File: src/rtl/shift_operand_decoder.sv
// shift_operand_decoder
// Turns an ARM data-processing operand2 field (I bit + 12 bits) into the
// control interface of the barrel shifter: operand, amount, op, carry-in and
// the zero/big/rrx special-case flags.
// - Immediate and register-immediate forms decode in one cycle.
// - Register-specified shifts first fetch Rs over a request/valid handshake.
// - Results sit in a valid/ready output register that holds while stalled.
// Optional feature: define SHIFT_DEC_STATS_EN to add the stall_cycles output,
// which counts the cycles spent waiting for Rs and saturates at 16'hFFFF.
module shift_operand_decoder #(
    parameter int DATA_WIDTH     = 32,
    parameter int ADDR_WIDTH     = 5,
    parameter int REG_ADDR_WIDTH = 4
) (
    input  logic                      clk,
    input  logic                      rst_n,
    input  logic                      in_valid,
    output logic                      in_ready,
    input  logic                      i_bit,
    input  logic [11:0]               operand2,
    input  logic [DATA_WIDTH-1:0]     rm_data,
    input  logic                      carry_flag,
    output logic                      rs_req,
    output logic [REG_ADDR_WIDTH-1:0] rs_addr,
    input  logic                      rs_valid,
    input  logic [DATA_WIDTH-1:0]     rs_data,
    output logic                      out_valid,
    input  logic                      out_ready,
    output logic [DATA_WIDTH-1:0]     shift_in,
    output logic [ADDR_WIDTH-1:0]     shift_amount,
    output logic [1:0]                shift_op,
    output logic                      shift_carry_in,
    output logic                      shift_zero,
    output logic                      shift_big,
    output logic                      shift_rrx,
`ifdef SHIFT_DEC_STATS_EN
    output logic [15:0]               stall_cycles,
`endif
    output logic                      decode_err
);

    typedef enum logic [1:0] {
        ST_IDLE     = 2'd0,
        ST_RS_WAIT  = 2'd1,
        ST_OUT_HOLD = 2'd2
    } state_t;

    localparam logic [1:0] OP_LSL = 2'd0;
    localparam logic [1:0] OP_LSR = 2'd1;
    localparam logic [1:0] OP_ASR = 2'd2;
    localparam logic [1:0] OP_ROR = 2'd3;

    // Flags {zero, big, rrx} for a shift by an immediate amount: amount 0 is
    // reinterpreted per op (LSL #0 pass-through, LSR/ASR #0 mean #32, ROR #0 is RRX).
    function automatic logic [2:0] imm_shift_flags(input logic [1:0] op,
                                                   input logic [4:0] amt);
        logic [2:0] flags;
        flags = 3'b000;
        if (amt == 5'd0) begin
            case (op)
                OP_LSL:  flags = 3'b100;
                OP_LSR:  flags = 3'b010;
                OP_ASR:  flags = 3'b010;
                OP_ROR:  flags = 3'b001;
                default: flags = 3'b000;
            endcase
        end else begin
            flags = 3'b000;
        end
        return flags;
    endfunction

    // Flags {zero, big, rrx} for a shift by Rs[7:0]. A ROR by a non-zero
    // multiple of 32 is "big" (result unchanged, carry = bit 31); any other
    // ROR wraps and only uses the low five bits.
    function automatic logic [2:0] reg_shift_flags(input logic [1:0] op,
                                                   input logic [7:0] rs_low);
        logic zero_f;
        logic big_f;
        zero_f = (rs_low == 8'd0);
        big_f  = (rs_low[7:5] != 3'd0) && ((op != OP_ROR) || (rs_low[4:0] == 5'd0));
        return {zero_f, big_f, 1'b0};
    endfunction

    // Registered state
    state_t                    state_q, state_d;
    logic                      out_valid_q, out_valid_d;
    logic [DATA_WIDTH-1:0]     shift_in_q, shift_in_d;
    logic [ADDR_WIDTH-1:0]     shift_amount_q, shift_amount_d;
    logic [1:0]                shift_op_q, shift_op_d;
    logic                      shift_carry_in_q, shift_carry_in_d;
    logic                      shift_zero_q, shift_zero_d;
    logic                      shift_big_q, shift_big_d;
    logic                      shift_rrx_q, shift_rrx_d;
    logic                      decode_err_q, decode_err_d;
    logic                      rs_req_q, rs_req_d;
    logic [REG_ADDR_WIDTH-1:0] rs_addr_q, rs_addr_d;
    logic [DATA_WIDTH-1:0]     pend_rm_q, pend_rm_d;
    logic [1:0]                pend_op_q, pend_op_d;
    logic                      pend_carry_q, pend_carry_d;

    // Combinational decode of the presented operand
    logic                      in_ready_s;
    logic                      accept_s;
    logic                      is_rs_form_s;
    logic                      is_err_form_s;
    logic [DATA_WIDTH-1:0]     dec_shift_in_s;
    logic [ADDR_WIDTH-1:0]     dec_amount_s;
    logic [1:0]                dec_op_s;
    logic                      dec_carry_s;
    logic [2:0]                dec_flags_s;
    logic                      dec_err_s;
    logic [2:0]                rs_flags_s;
    logic                      unused_rs_hi_s;

    // The shifter only consumes Rs[7:0]; the upper bits are intentionally dropped.
    assign unused_rs_hi_s = ^rs_data[DATA_WIDTH-1:8];

    assign is_err_form_s = ~i_bit & operand2[7] & operand2[4];
    assign is_rs_form_s  = ~i_bit & ~operand2[7] & operand2[4];
    assign accept_s      = in_valid & in_ready_s;
    assign rs_flags_s    = reg_shift_flags(pend_op_q, rs_data[7:0]);

    // State register and all datapath flops, synchronous active-low reset
    always_ff @(posedge clk) begin
        if (!rst_n) begin
            state_q          <= ST_IDLE;
            out_valid_q      <= 1'b0;
            shift_in_q       <= {DATA_WIDTH{1'b0}};
            shift_amount_q   <= {ADDR_WIDTH{1'b0}};
            shift_op_q       <= 2'd0;
            shift_carry_in_q <= 1'b0;
            shift_zero_q     <= 1'b0;
            shift_big_q      <= 1'b0;
            shift_rrx_q      <= 1'b0;
            decode_err_q     <= 1'b0;
            rs_req_q         <= 1'b0;
            rs_addr_q        <= {REG_ADDR_WIDTH{1'b0}};
            pend_rm_q        <= {DATA_WIDTH{1'b0}};
            pend_op_q        <= 2'd0;
            pend_carry_q     <= 1'b0;
        end else begin
            state_q          <= state_d;
            out_valid_q      <= out_valid_d;
            shift_in_q       <= shift_in_d;
            shift_amount_q   <= shift_amount_d;
            shift_op_q       <= shift_op_d;
            shift_carry_in_q <= shift_carry_in_d;
            shift_zero_q     <= shift_zero_d;
            shift_big_q      <= shift_big_d;
            shift_rrx_q      <= shift_rrx_d;
            decode_err_q     <= decode_err_d;
            rs_req_q         <= rs_req_d;
            rs_addr_q        <= rs_addr_d;
            pend_rm_q        <= pend_rm_d;
            pend_op_q        <= pend_op_d;
            pend_carry_q     <= pend_carry_d;
        end
    end

    // Next-state logic: Rs fetch waits in RS_WAIT, a stalled output parks in OUT_HOLD
    always_comb begin
        state_d = state_q;
        case (state_q)
            ST_IDLE: begin
                if (accept_s && is_rs_form_s) begin
                    state_d = ST_RS_WAIT;
                end else if (out_valid_q && !out_ready) begin
                    state_d = ST_OUT_HOLD;
                end else begin
                    state_d = ST_IDLE;
                end
            end
            ST_RS_WAIT: begin
                if (rs_valid) begin
                    state_d = ST_IDLE;
                end else begin
                    state_d = ST_RS_WAIT;
                end
            end
            ST_OUT_HOLD: begin
                if (out_ready) begin
                    state_d = ST_IDLE;
                end else begin
                    state_d = ST_OUT_HOLD;
                end
            end
            default: state_d = ST_IDLE;
        endcase
    end

    // Output-side handshake: accept only when idle and the output slot frees this cycle
    always_comb begin
        in_ready_s = 1'b0;
        case (state_q)
            ST_IDLE:     in_ready_s = ~out_valid_q | out_ready;
            ST_RS_WAIT:  in_ready_s = 1'b0;
            ST_OUT_HOLD: in_ready_s = 1'b0;
            default:     in_ready_s = 1'b0;
        endcase
    end

    // Single-cycle decode of immediate, register-immediate and illegal forms
    always_comb begin
        dec_shift_in_s = {DATA_WIDTH{1'b0}};
        dec_amount_s   = {ADDR_WIDTH{1'b0}};
        dec_op_s       = 2'd0;
        dec_carry_s    = 1'b0;
        dec_flags_s    = 3'b000;
        dec_err_s      = 1'b0;
        if (i_bit) begin
            // 8-bit immediate rotated right by twice the 4-bit field; never >= 32
            dec_shift_in_s = {{(DATA_WIDTH-8){1'b0}}, operand2[7:0]};
            dec_amount_s   = {operand2[11:8], 1'b0};
            dec_op_s       = OP_ROR;
            dec_carry_s    = carry_flag;
            dec_flags_s    = {(operand2[11:8] == 4'd0), 1'b0, 1'b0};
        end else if (is_err_form_s) begin
            dec_err_s      = 1'b1;
        end else begin
            dec_shift_in_s = rm_data;
            dec_amount_s   = operand2[11:7];
            dec_op_s       = operand2[6:5];
            dec_carry_s    = carry_flag;
            dec_flags_s    = imm_shift_flags(operand2[6:5], operand2[11:7]);
        end
    end

    // Output register and Rs-fetch bookkeeping
    always_comb begin
        out_valid_d      = out_valid_q;
        shift_in_d       = shift_in_q;
        shift_amount_d   = shift_amount_q;
        shift_op_d       = shift_op_q;
        shift_carry_in_d = shift_carry_in_q;
        shift_zero_d     = shift_zero_q;
        shift_big_d      = shift_big_q;
        shift_rrx_d      = shift_rrx_q;
        decode_err_d     = decode_err_q;
        rs_req_d         = rs_req_q;
        rs_addr_d        = rs_addr_q;
        pend_rm_d        = pend_rm_q;
        pend_op_d        = pend_op_q;
        pend_carry_d     = pend_carry_q;

        if (state_q == ST_RS_WAIT) begin
            // The output slot was freed at accept, so it is empty here
            if (rs_valid) begin
                out_valid_d      = 1'b1;
                shift_in_d       = pend_rm_q;
                shift_amount_d   = rs_data[ADDR_WIDTH-1:0];
                shift_op_d       = pend_op_q;
                shift_carry_in_d = pend_carry_q;
                shift_zero_d     = rs_flags_s[2];
                shift_big_d      = rs_flags_s[1];
                shift_rrx_d      = rs_flags_s[0];
                decode_err_d     = 1'b0;
                rs_req_d         = 1'b0;
            end else begin
                rs_req_d         = 1'b1;
            end
        end else if (accept_s && !is_rs_form_s) begin
            out_valid_d      = 1'b1;
            shift_in_d       = dec_shift_in_s;
            shift_amount_d   = dec_amount_s;
            shift_op_d       = dec_op_s;
            shift_carry_in_d = dec_carry_s;
            shift_zero_d     = dec_flags_s[2];
            shift_big_d      = dec_flags_s[1];
            shift_rrx_d      = dec_flags_s[0];
            decode_err_d     = dec_err_s;
        end else if (out_valid_q && out_ready) begin
            out_valid_d      = 1'b0;
        end else begin
            out_valid_d      = out_valid_q;
        end

        // Register-specified shift: latch what is needed until Rs arrives
        if (accept_s && is_rs_form_s) begin
            rs_req_d     = 1'b1;
            rs_addr_d    = operand2[11:8];
            pend_rm_d    = rm_data;
            pend_op_d    = operand2[6:5];
            pend_carry_d = carry_flag;
        end else begin
            pend_rm_d    = pend_rm_q;
        end
    end

    // Drive ports from registers; in_ready is the combinational handshake term
    always_comb begin
        in_ready       = in_ready_s;
        out_valid      = out_valid_q;
        shift_in       = shift_in_q;
        shift_amount   = shift_amount_q;
        shift_op       = shift_op_q;
        shift_carry_in = shift_carry_in_q;
        shift_zero     = shift_zero_q;
        shift_big      = shift_big_q;
        shift_rrx      = shift_rrx_q;
        decode_err     = decode_err_q;
        rs_req         = rs_req_q;
        rs_addr        = rs_addr_q;
    end

`ifdef SHIFT_DEC_STATS_EN
    logic [15:0] stall_cycles_q, stall_cycles_d;

    // Saturating count of cycles spent waiting on the register file for Rs
    always_comb begin
        if ((state_q == ST_RS_WAIT) && (stall_cycles_q != 16'hFFFF)) begin
            stall_cycles_d = stall_cycles_q + 16'd1;
        end else begin
            stall_cycles_d = stall_cycles_q;
        end
    end

    // Stall counter register
    always_ff @(posedge clk) begin
        if (!rst_n) begin
            stall_cycles_q <= 16'd0;
        end else begin
            stall_cycles_q <= stall_cycles_d;
        end
    end

    assign stall_cycles = stall_cycles_q;
`endif

endmodule

File: config.mk
export PLATFORM = ihp-sg13g2
export DESIGN_NAME = shift_operand_decoder
export DESIGN_NICKNAME = d
export VERILOG_FILES = /design/src/rtl/shift_operand_decoder.sv
export SDC_FILE = /design/constraint.sdc
export NUM_CORES = 1
export LEC_CHECK = 0
export BUFFER_PORTS_ARGS = -buffer_cell sg13g2_buf_1
export CAP_MARGIN = 30
export CORE_ASPECT_RATIO = 2
export CORE_MARGIN = 25
export CORE_UTILIZATION = 50
export CTS_CLUSTER_DIAMETER = 80
export DETAILED_ROUTE_END_ITERATION = 7
export PLACE_DENSITY = 0.85
export SLEW_MARGIN = 20
export SYNTH_ARGS = -nofsm -noshare
export SYNTH_HDL_FRONTEND = slang
export SYNTH_SLANG_ARGS = --single-unit
File: constraint.sdc
create_clock -name clk -period 1.45 [get_ports clk]
set_clock_uncertainty 0.15 [all_clocks]
set_input_delay 0.2175 -clock clk [delete_from_list [all_inputs] [get_ports clk]]
set_output_delay 0.2175 -clock clk [all_outputs]
set_load 0.01 [all_outputs]
==> results.cfg, run 1 <==
[cts]
clk_pin_slew_ps = 30
cts_tree = done
clk_latency_ps = 300
htreeDepth = 4
clockRootBuffer = buf_8
numClockSinks = 87
cts_buffer_depth = 2
cts_buffers = 17

[detailed_routing]
dr_wl_metal4_mm = 1.41
dr_wl_metal3_mm = 8.02
drt_iter0_markers = 273
wl_metal2_mm = 11.4
post-route-drc-count = 0
drt-wirelength-per-cell_um = 25.9
totalWireLength_mm = 20.8
vias = 4685
drtAntennaViolNets = 0
vias_per_cell = 5.84
firstDrtPassIters = 4

[final_layout]
final_cell_count_no_fill = 802
diodes = 0
area_growth_pct = 38.9
final_area_mm2 = 0.0112
nNetsFinal = 878
drive_above_1_share_pct = 7.36

[synthesis]
syn_inst = 509
synth_mux_area_share_pct = 0
synth_compound_area_share_pct = 19.4
ys_top_cells_by_area = dfrbpq_1 53%, o21ai_1 11%, nand2_1 7.0%
ys.flop_type = dfrbpq_1
yosysMostFrequentCell = o21ai_1
yosysTopAreaCell = dfrbpq_1
synth_comb_area_leader = simple AND/OR/NAND/NOR gates
synth_area_mm2 = 0.00805
syn_avg_cell_area_um2 = 15.8
synth_top_area_share_pct = 52.9
synthTopCellsByCount = 96 x o21ai_1, 87 x dfrbpq_1, 78 x nand2_1, 52 x a21oi_1, 40 x nor2_1
synth_xor_xnor_area_share_pct = 0.180
ys_seq_area_share_pct = 52.9
yosysUniqueCellTypes = 27
yosys_warnings = 1
synth-simple-area-share_pct = 20.6
synth_seq_cells = 87

[sta]
rsz0062_at_grt = yes
period_minus_slack_ps = 1380
whs_ps = 20.8
setup_viol = 0
fin_crit_sh_pct = 95.2
worst_pin_slew_ps = 321
drv_fanout = 1
finalHoldViolations = 0
fmax_mhz = 725
finalMaxSlewViolations = 0
fin_setup_tns_ps = 0
relSlewSlack_pct = 87.2

[floorplan]
taps = 0
io_pins = 134
initial_utilization_pct = 50.8
die_w_um = 140
fp-row-count = 47
fp.coreArea_mm2 = 0.0159
die_area_mm2 = 0.0321
die_h_um = 229

[run]
max_cap_violations = 0

[worst_setup_path]
cp-end-kind = flop
cp.required_ps = 1470
rr_startpoint = state_q[0]
worstSetupPathType = flop to flop
arrival_ps = 1400
r2r_slack_ps = 70
start_kind = flop
rr_endpoint = shift_in[1]
crit_fanout = 6
timing.critical_path.from = state_q[0]
crit_path_end = shift_in[1]
reg2reg_depth = 7

[run_status]
status = finished, violations left
violations = max-fanout violations

[hold_path]
hp-class = input pin to flop

[global_routing]
grt_pass1_wl_mm = 31.2
grt_pass1_vias = 4553
grtUsageTotal_pct = 8.94
antenna_found_initial = 0
grt-ovfl-total = 0
grt_start_max_net_pins = 17

[placement]
placedInstanceArea_mm2 = 0.00964
placed_cells = 731
portBuffers = 109
place_congestion = 0.561
hpwl_mm = 16.3

[power_and_ir_drop]
finalPower_mw = 6.58
power.density_mw_per_mm2 = 588
ir_drop_mv = 6.98
leakage_nw = 373
state kept, by name (all words and copies together) (netlist names):
register	flops
shift_zero	1
shift_in	32
pend_carry_q	1
shift_amount	5
rs_req	1
shift_rrx	1
shift_big	1
shift_carry_in	1
rs_addr	4
state_q	2
decode_err	1
pend_op_q	2
pend_rm_q	32
out_valid	1
shift_op	2
layer usage:
| layer | up-vias | GRT usage, % | share of wire, % |
|---|---|---|---|
| Metal5 | - | 0 | 0 |
| Metal1 | 2305 | - | - |
| Metal3 | 226 | 11.7 | 39 |
| Metal4 | 0 | 0.588 | 6.8 |
| Metal2 | 2154 | 25.3 | 55 |
cell usage in the layout (no fill, tap or decap):
cell / count
nor4_1: 5
a221oi_1: 12
o21ai_1: 96
buf_16: 16
buf_1: 158
dlygate4sd3_1: 38
nand2_2: 2
nor2b_2: 1
nand3_1: 3
dfrbpq_1: 86
nand3b_1: 2
nor3_1: 15
a21oi_1: 52
buf_8: 7
and3_1: 7
nand4_1: 1
buf_4: 8
nand2_1: 77
nor2_2: 3
dfrbpq_2: 1
xor2_1: 1
nor2b_1: 28
or4_1: 1
nor2_1: 40
buf_2: 21
nand2b_1: 3
tiehi: 87
and2_1: 12
a22oi_1: 4
inv_1: 15
area by class of cell:
type | count | area, µm²
Multi-Input combinational cell | 365 | 3240
Timing Repair Buffer | 231 | 2220
Inverter | 6 | 32.7
Fill cell | 723 | 4680
Clock buffer | 17 | 749
Clock inverter | 9 | 49.0
Tie cell | 87 | 631
Sequential cell | 87 | 4260
worst max-delay path, stage by stage, from the launching register on:
cell and delay (ps):
dfrbpq_1 220, buf_1 140, nand2b_1 130, and2_1 130
buf_2 120, a221oi_1 190, and2_1 140, nor3_1 40
stage by stage:
step	util, %	setup slack, ps
global route	70.5	-9.29
global placement	60.8	18.8
finish	70.5	70.2
floorplan	-	176
CTS	69.7	7.84
detailed placement	60.8	-58.2
logic make-up (layout without fill, tap and decap cells):
family                 Yosys count  count (layout)
AND/OR/NAND/NOR                200             200
AO/OA/AOI/OAI                  164             164
flip-flops                      87              87
buffers and inverters           56             263
other                            1              87
XOR/XNOR                         1               1
power by group:
group | switching [mW] | internal (mW) | total [mW]
registers | 0.0440 | 3.42 | 3.46
logic | 0.375 | 0.299 | 0.674
clock network | 0.774 | 1.67 | 2.44
worst min-delay path by stage:
stage                      end        start  depth (start not counted)  slack [ps]
3_3_place_gp       shift_in[4]  shift_in[4]                          2         130
5_1_grt        shift_amount[2]   rs_data[2]                          3          20
3_5_place_dp       shift_op[0]  shift_op[0]                          2         140
2_1_floorplan       state_q[1]    out_ready                          1         130
6_report       shift_amount[2]   rs_data[2]                          3          20
4_1_cts        shift_amount[1]   rs_data[1]                          3           5
timing repair:
item | 4_1_cts | 5_1_grt
endpoints found under the hold margin | 41 | 0
hold buffers | 38 | 0
endpoints found under the setup margin | 0 | 59
gates resized for setup | 0 | 23
setup buffers | 0 | 7
Power figures use the tool's default switching activity.
==> run 2, diff against run 1 <==
- TNS_END_PERCENT: not set -> 30
- clock period: 1.45 -> 1.5 ns (I/O delays scaled with it)
==> results.cfg, run 2 (same netlist as run 1, synthesis figures left out) <==
[detailed_routing]
drt-wirelength-per-cell_um = 25.6
routed.top_layer = Metal5
post-route-drc-count = 0
firstDrtPassIters = 4
drt_iter0_markers = 241
vias_per_cell = 5.71
drtAntennaViolNets = 0
totalWireLength_mm = 20.4
dr_wl_metal3_mm = 7.97
vias = 4537
dr_wl_metal4_mm = 1.14
wl_metal2_mm = 11.2

[sta]
drv_fanout = 1
fin_crit_sh_pct = 95.6
whs_ps = 41.9
finalMaxSlewViolations = 0
setup_viol = 0
period_minus_slack_ps = 1430
rsz0062_at_grt = yes
fmax_mhz = 697
worst_pin_slew_ps = 366
relSlewSlack_pct = 85.4
finalHoldViolations = 0

[final_layout]
drive_above_1_share_pct = 5.79
layout_common_cells = 162 x buf_1, 96 x o21ai_1, 87 x dfrbpq_1, 87 x tiehi, 78 x nand2_1
nNetsFinal = 871
final_area_mm2 = 0.0110
area_growth_pct = 37.1
mostFrequentLayoutCell = buf_1
final_util_pct = 69.6
diodes = 0
fillers = 765

[power_and_ir_drop]
ir_drop_mv = 8.44
switching_share_pct = 18.0
internal-power_mw = 5.19
comb_power_share_pct = 10.0
power_frac_clock_pct = 37.2
finalPower_mw = 6.33
power.density_mw_per_mm2 = 574
p_seq_share_pct = 52.9
leakage_nw = 374
power_switching_mw = 1.14

[run]
max_cap_violations = 0

[cts]
cts_buffers = 17
clk_pin_slew_ps = 30
clockRootBuffer = buf_8
numClockSinks = 87
clk_latency_ps = 300
cts_tree = done
cts_buffer_depth = 2
htreeDepth = 4

[global_routing]
antenna_found_initial = 0
grtUsageTotal_pct = 8.86
grt_start_max_net_pins = 17
grt-ovfl-total = 0
grt_pass1_vias = 4458
grt_pass1_wl_mm = 30.9

[placement]
place_congestion = 0.564
placedInstanceArea_mm2 = 0.00961
hpwl_mm = 16.2
portBuffers = 109

[hold_path]
worstHoldPathCells = 3
hp-class = input pin to flop

[worst_setup_path]
reg2reg_depth = 6
worstPathCellList = or4_1, o21ai_1, buf_2, buf_2, o21ai_1, nor2b_1
crit_fanout = 8
r2r_slack_ps = 70
cp-end-kind = flop
slowest_stage = or4_1
worstSetupPathType = flop to flop
rr_startpoint = state_q[0]
critPathMaxStageDelay_ps = 290
timing.critical_path.from = state_q[0]
cp_top_family = simple AND/OR/NAND/NOR gates
start_kind = flop
path_buf_inv = 2
cp.required_ps = 1520
rr_endpoint = shift_in[10]
crit_cells = 6
arrival_ps = 1450
crit_path_end = shift_in[10]

[floorplan]
taps = 0
initial_utilization_pct = 50.8
io_pins = 134
die_w_um = 140
die_area_mm2 = 0.0321
fp-row-count = 47
die_h_um = 229
fp.coreArea_mm2 = 0.0159

[run_status]
violations = max-fanout violations
status = finished, violations left
[run 2: cell types whose count changed in the layout (fill, tap and decap cells not counted), sizes merged]
| cell | before | now |
|---|---|---|
| buf | 210 | 203 |
[run 2: power groups by stage]
stage               Sequential [mW]  Combinational (mW)  Clock [mW]
finish                         3.35               0.630        2.35
global route                   3.35               0.697        2.47
CTS                            3.35               0.626        2.39
detailed placement             3.37               0.557           0
global placement               3.37               0.543           0
floorplan                      3.39               0.317           0
[run 2: worst min path at each step]
stage	endpoint	start	slack [ps]
final	state_q[0]	rs_valid	40
after floorplan	pend_rm_q[4]	pend_rm_q[4]	140
after detailed placement	shift_op[0]	shift_op[0]	140
after CTS	state_q[0]	rs_valid	30
after global routing	state_q[0]	rs_valid	40
after global placement	shift_op[1]	shift_op[1]	130
[run 2: routing by layer]
layer,up-vias,global-route usage (%)
Metal2,2076,25.2
Metal5,-,0
Metal3,181,11.8
Metal4,2,0.265
Metal1,2278,-
[run 2: per-stage QoR]
| stage | TNS, ps | cells | setup slack, ps |
|---|---|---|---|
| finish | 0 | 795 | 65.3 |
| global route | -11.3 | 795 | -11.3 |
| CTS | 0 | 795 | 72.0 |
| detailed placement | -145 | 731 | -42.9 |
| global placement | 0 | 730 | 43.6 |
| floorplan | 0 | 595 | 226 |
[run 2: area by class of cell]
class / instances / area (µm²) / share of cell area, %
Clock buffer: 17 / 749 / 6.79
Clock inverter: 9 / 49.0 / 0.444
Inverter: 6 / 32.7 / 0.296
Multi-Input combinational cell: 365 / 3240 / 29.3
Sequential cell: 87 / 4260 / 38.6
Tie cell: 87 / 631 / 5.72
Timing Repair Buffer: 224 / 2080 / 18.8
[run 2: repair_timing]
item / 4_1_cts / 5_1_grt
resized for setup: 0 / 3
setup buffers: 0 / 0
hold buffers: 38 / 0
endpoints found under the hold margin: 39 / 0
setup endpoints to repair: 0 / 8
[run 2: tightest hold or removal path, cell delays in order]
cell,delay [ps]
buf_1,80
nand2b_1,80
a221oi_1,60
==> run 3, diff against run 2 <==
- ABC_AREA: not set -> 1
- PLACE_DENSITY: 0.85 -> 0.84
==> results.cfg, run 3 <==
[run_status]
status = finished, violations left
violations = max-fanout violations

[cts]
htreeDepth = 4
clk_latency_ps = 290
clockRootBuffer = buf_8
numClockSinks = 87
cts_buffers = 17
cts_tree = done
cts_buffer_depth = 2
clk_pin_slew_ps = 30

[sta]
fmax_mhz = 743
drv_fanout = 1
setup_viol = 0
finalMaxSlewViolations = 0
relSlewSlack_pct = 92.6
worst_pin_slew_ps = 186
rsz0062_at_grt = no
whs_ps = 13.5
period_minus_slack_ps = 1350
fin_crit_sh_pct = 89.8
fin_setup_tns_ps = 0
finalHoldViolations = 0

[detailed_routing]
vias = 4442
wl_metal2_mm = 9.77
drtAntennaViolNets = 0
dr_wl_metal3_mm = 7.48
dr_wl_metal4_um = 778
firstDrtPassIters = 5
drt-wirelength-per-cell_um = 21.0
post-route-drc-count = 0
vias_per_cell = 5.17
totalWireLength_mm = 18.0
drt_iter0_markers = 237

[power_and_ir_drop]
leakage_nw = 409
power.density_mw_per_mm2 = 577
finalPower_mw = 6.40
ir_drop_mv = 13.0

[synthesis]
synth_area_mm2 = 0.00843
ys_top_cells_by_area = dfrbpq_1 51%, nand2_1 12%, a21oi_1 5.7%
synthTopCellsByCount = 143 x nand2_1, 87 x dfrbpq_1, 81 x inv_1, 53 x a21oi_1
yosysUniqueCellTypes = 24
syn_inst = 588
yosys_warnings = 1
synth_top_area_share_pct = 50.6
yosysMostFrequentCell = nand2_1
syn_avg_cell_area_um2 = 14.3
ys.flop_type = dfrbpq_1
yosysTopAreaCell = dfrbpq_1
ys_seq_area_share_pct = 50.6
synth_seq_cells = 87

[final_layout]
fillers = 816
drive_above_1_share_pct = 5.00
layout_common_cells = 158 x buf_1, 143 x nand2_1, 90 x inv_1
diodes = 0
final_util_pct = 67.0
nNetsFinal = 936
area_growth_pct = 31.5
mostFrequentLayoutCell = buf_1

[run]
max_cap_violations = 0

[placement]
portBuffers = 109
place_congestion = 0.542
hpwl_mm = 14.7

[worst_setup_path]
worstSetupPathType = flop to flop
cp-end-kind = flop
cp.required_ps = 1520
arrival_ps = 1370
crit_fanout = 6
start_kind = flop

[global_routing]
grt_pass1_wl_mm = 28.3
grtUsageTotal_pct = 7.70
grt_pass1_vias = 4348
grt-ovfl-total = 0
antenna_found_initial = 0
grt_start_max_net_pins = 17

[floorplan]
die_w_um = 142
fp.coreArea_mm2 = 0.0165
die_area_mm2 = 0.0331
initial_utilization_pct = 50.9
taps = 0
io_pins = 134
die_h_um = 234
fp-row-count = 48

[hold_path]
hp-class = input pin to flop
-- run 3: timing repair --
action                                  CTS  global route
hold buffers                             22             2
endpoints found under the setup margin    0             1
gates resized for setup                   0             1
hold endpoints to repair                 22             2
setup buffers                             0             2
-- run 3: logic make-up (layout without fill, tap and decap cells) --
logic type	after synthesis	count (layout)	synth area share (%)
simple gates	246	246	22.7
flops	87	87	50.6
other cells	1	87	0.0861
compound gates	132	132	15.1
buf+inv	122	308	11.5
-- run 3: layer usage --
| layer | up-vias | share of wire [%] | track usage, % |
|---|---|---|---|
| Metal4 | 0 | 4.3 | 0 |
| Metal5 | - | 0 | 0 |
| Metal2 | 1936 | 54 | 20.8 |
| Metal1 | 2377 | - | - |
| Metal3 | 129 | 42 | 11.1 |
-- run 3: report_power, final --
group	switching, mW	total (mW)	internal (mW)
clock	0.726	2.34	1.61
sequential	0.0461	3.39	3.34
combinational	0.384	0.670	0.287
-- run 3: path summary, 6_finish.rpt --
path	start	to	slack, ps	cells past startpoint
max reg2reg	state_q[1]	shift_in[15]	150	11
min	rm_data[17]	pend_rm_q[17]	10	3
min reg2reg	rs_addr[2]	rs_addr[2]	130	2
max	state_q[1]	shift_in[15]	150	11
-- run 3: cell type report --
class | count | area [µm²] | share of cell area [%]
tie cells | 87 | 631 | 5.70
inverters | 84 | 474 | 4.27
multi-input cells | 378 | 3190 | 28.8
clock buffers | 17 | 749 | 6.76
clock inverters | 9 | 49.0 | 0.442
repair buffers | 198 | 1730 | 15.6
flip-flops and latches | 87 | 4260 | 38.5
-- run 3: worst max-delay path, cell delays in order (launching register included) --
cell	delay, ps
dfrbpq_1	220
nor2_2	80
nand2_1	90
nor2b_2	90
nand2_1	60
nand2_1	70
nand2_2	90
buf_1	110
buf_1	120
nand2_1	50
nand2_1	50
nor2b_1	50
-- run 3: metrics by stage --
step / setup slack, ps / std cells / instance area (µm²)
4_1_cts: 125 / 856 / 11000
6_report: 153 / 860 / 11100
3_5_place_dp: 54.2 / 808 / 9870
3_3_place_gp: 88.5 / 808 / 9870
2_1_floorplan: 339 / 674 / 9050
5_1_grt: 15.7 / 860 / 11100
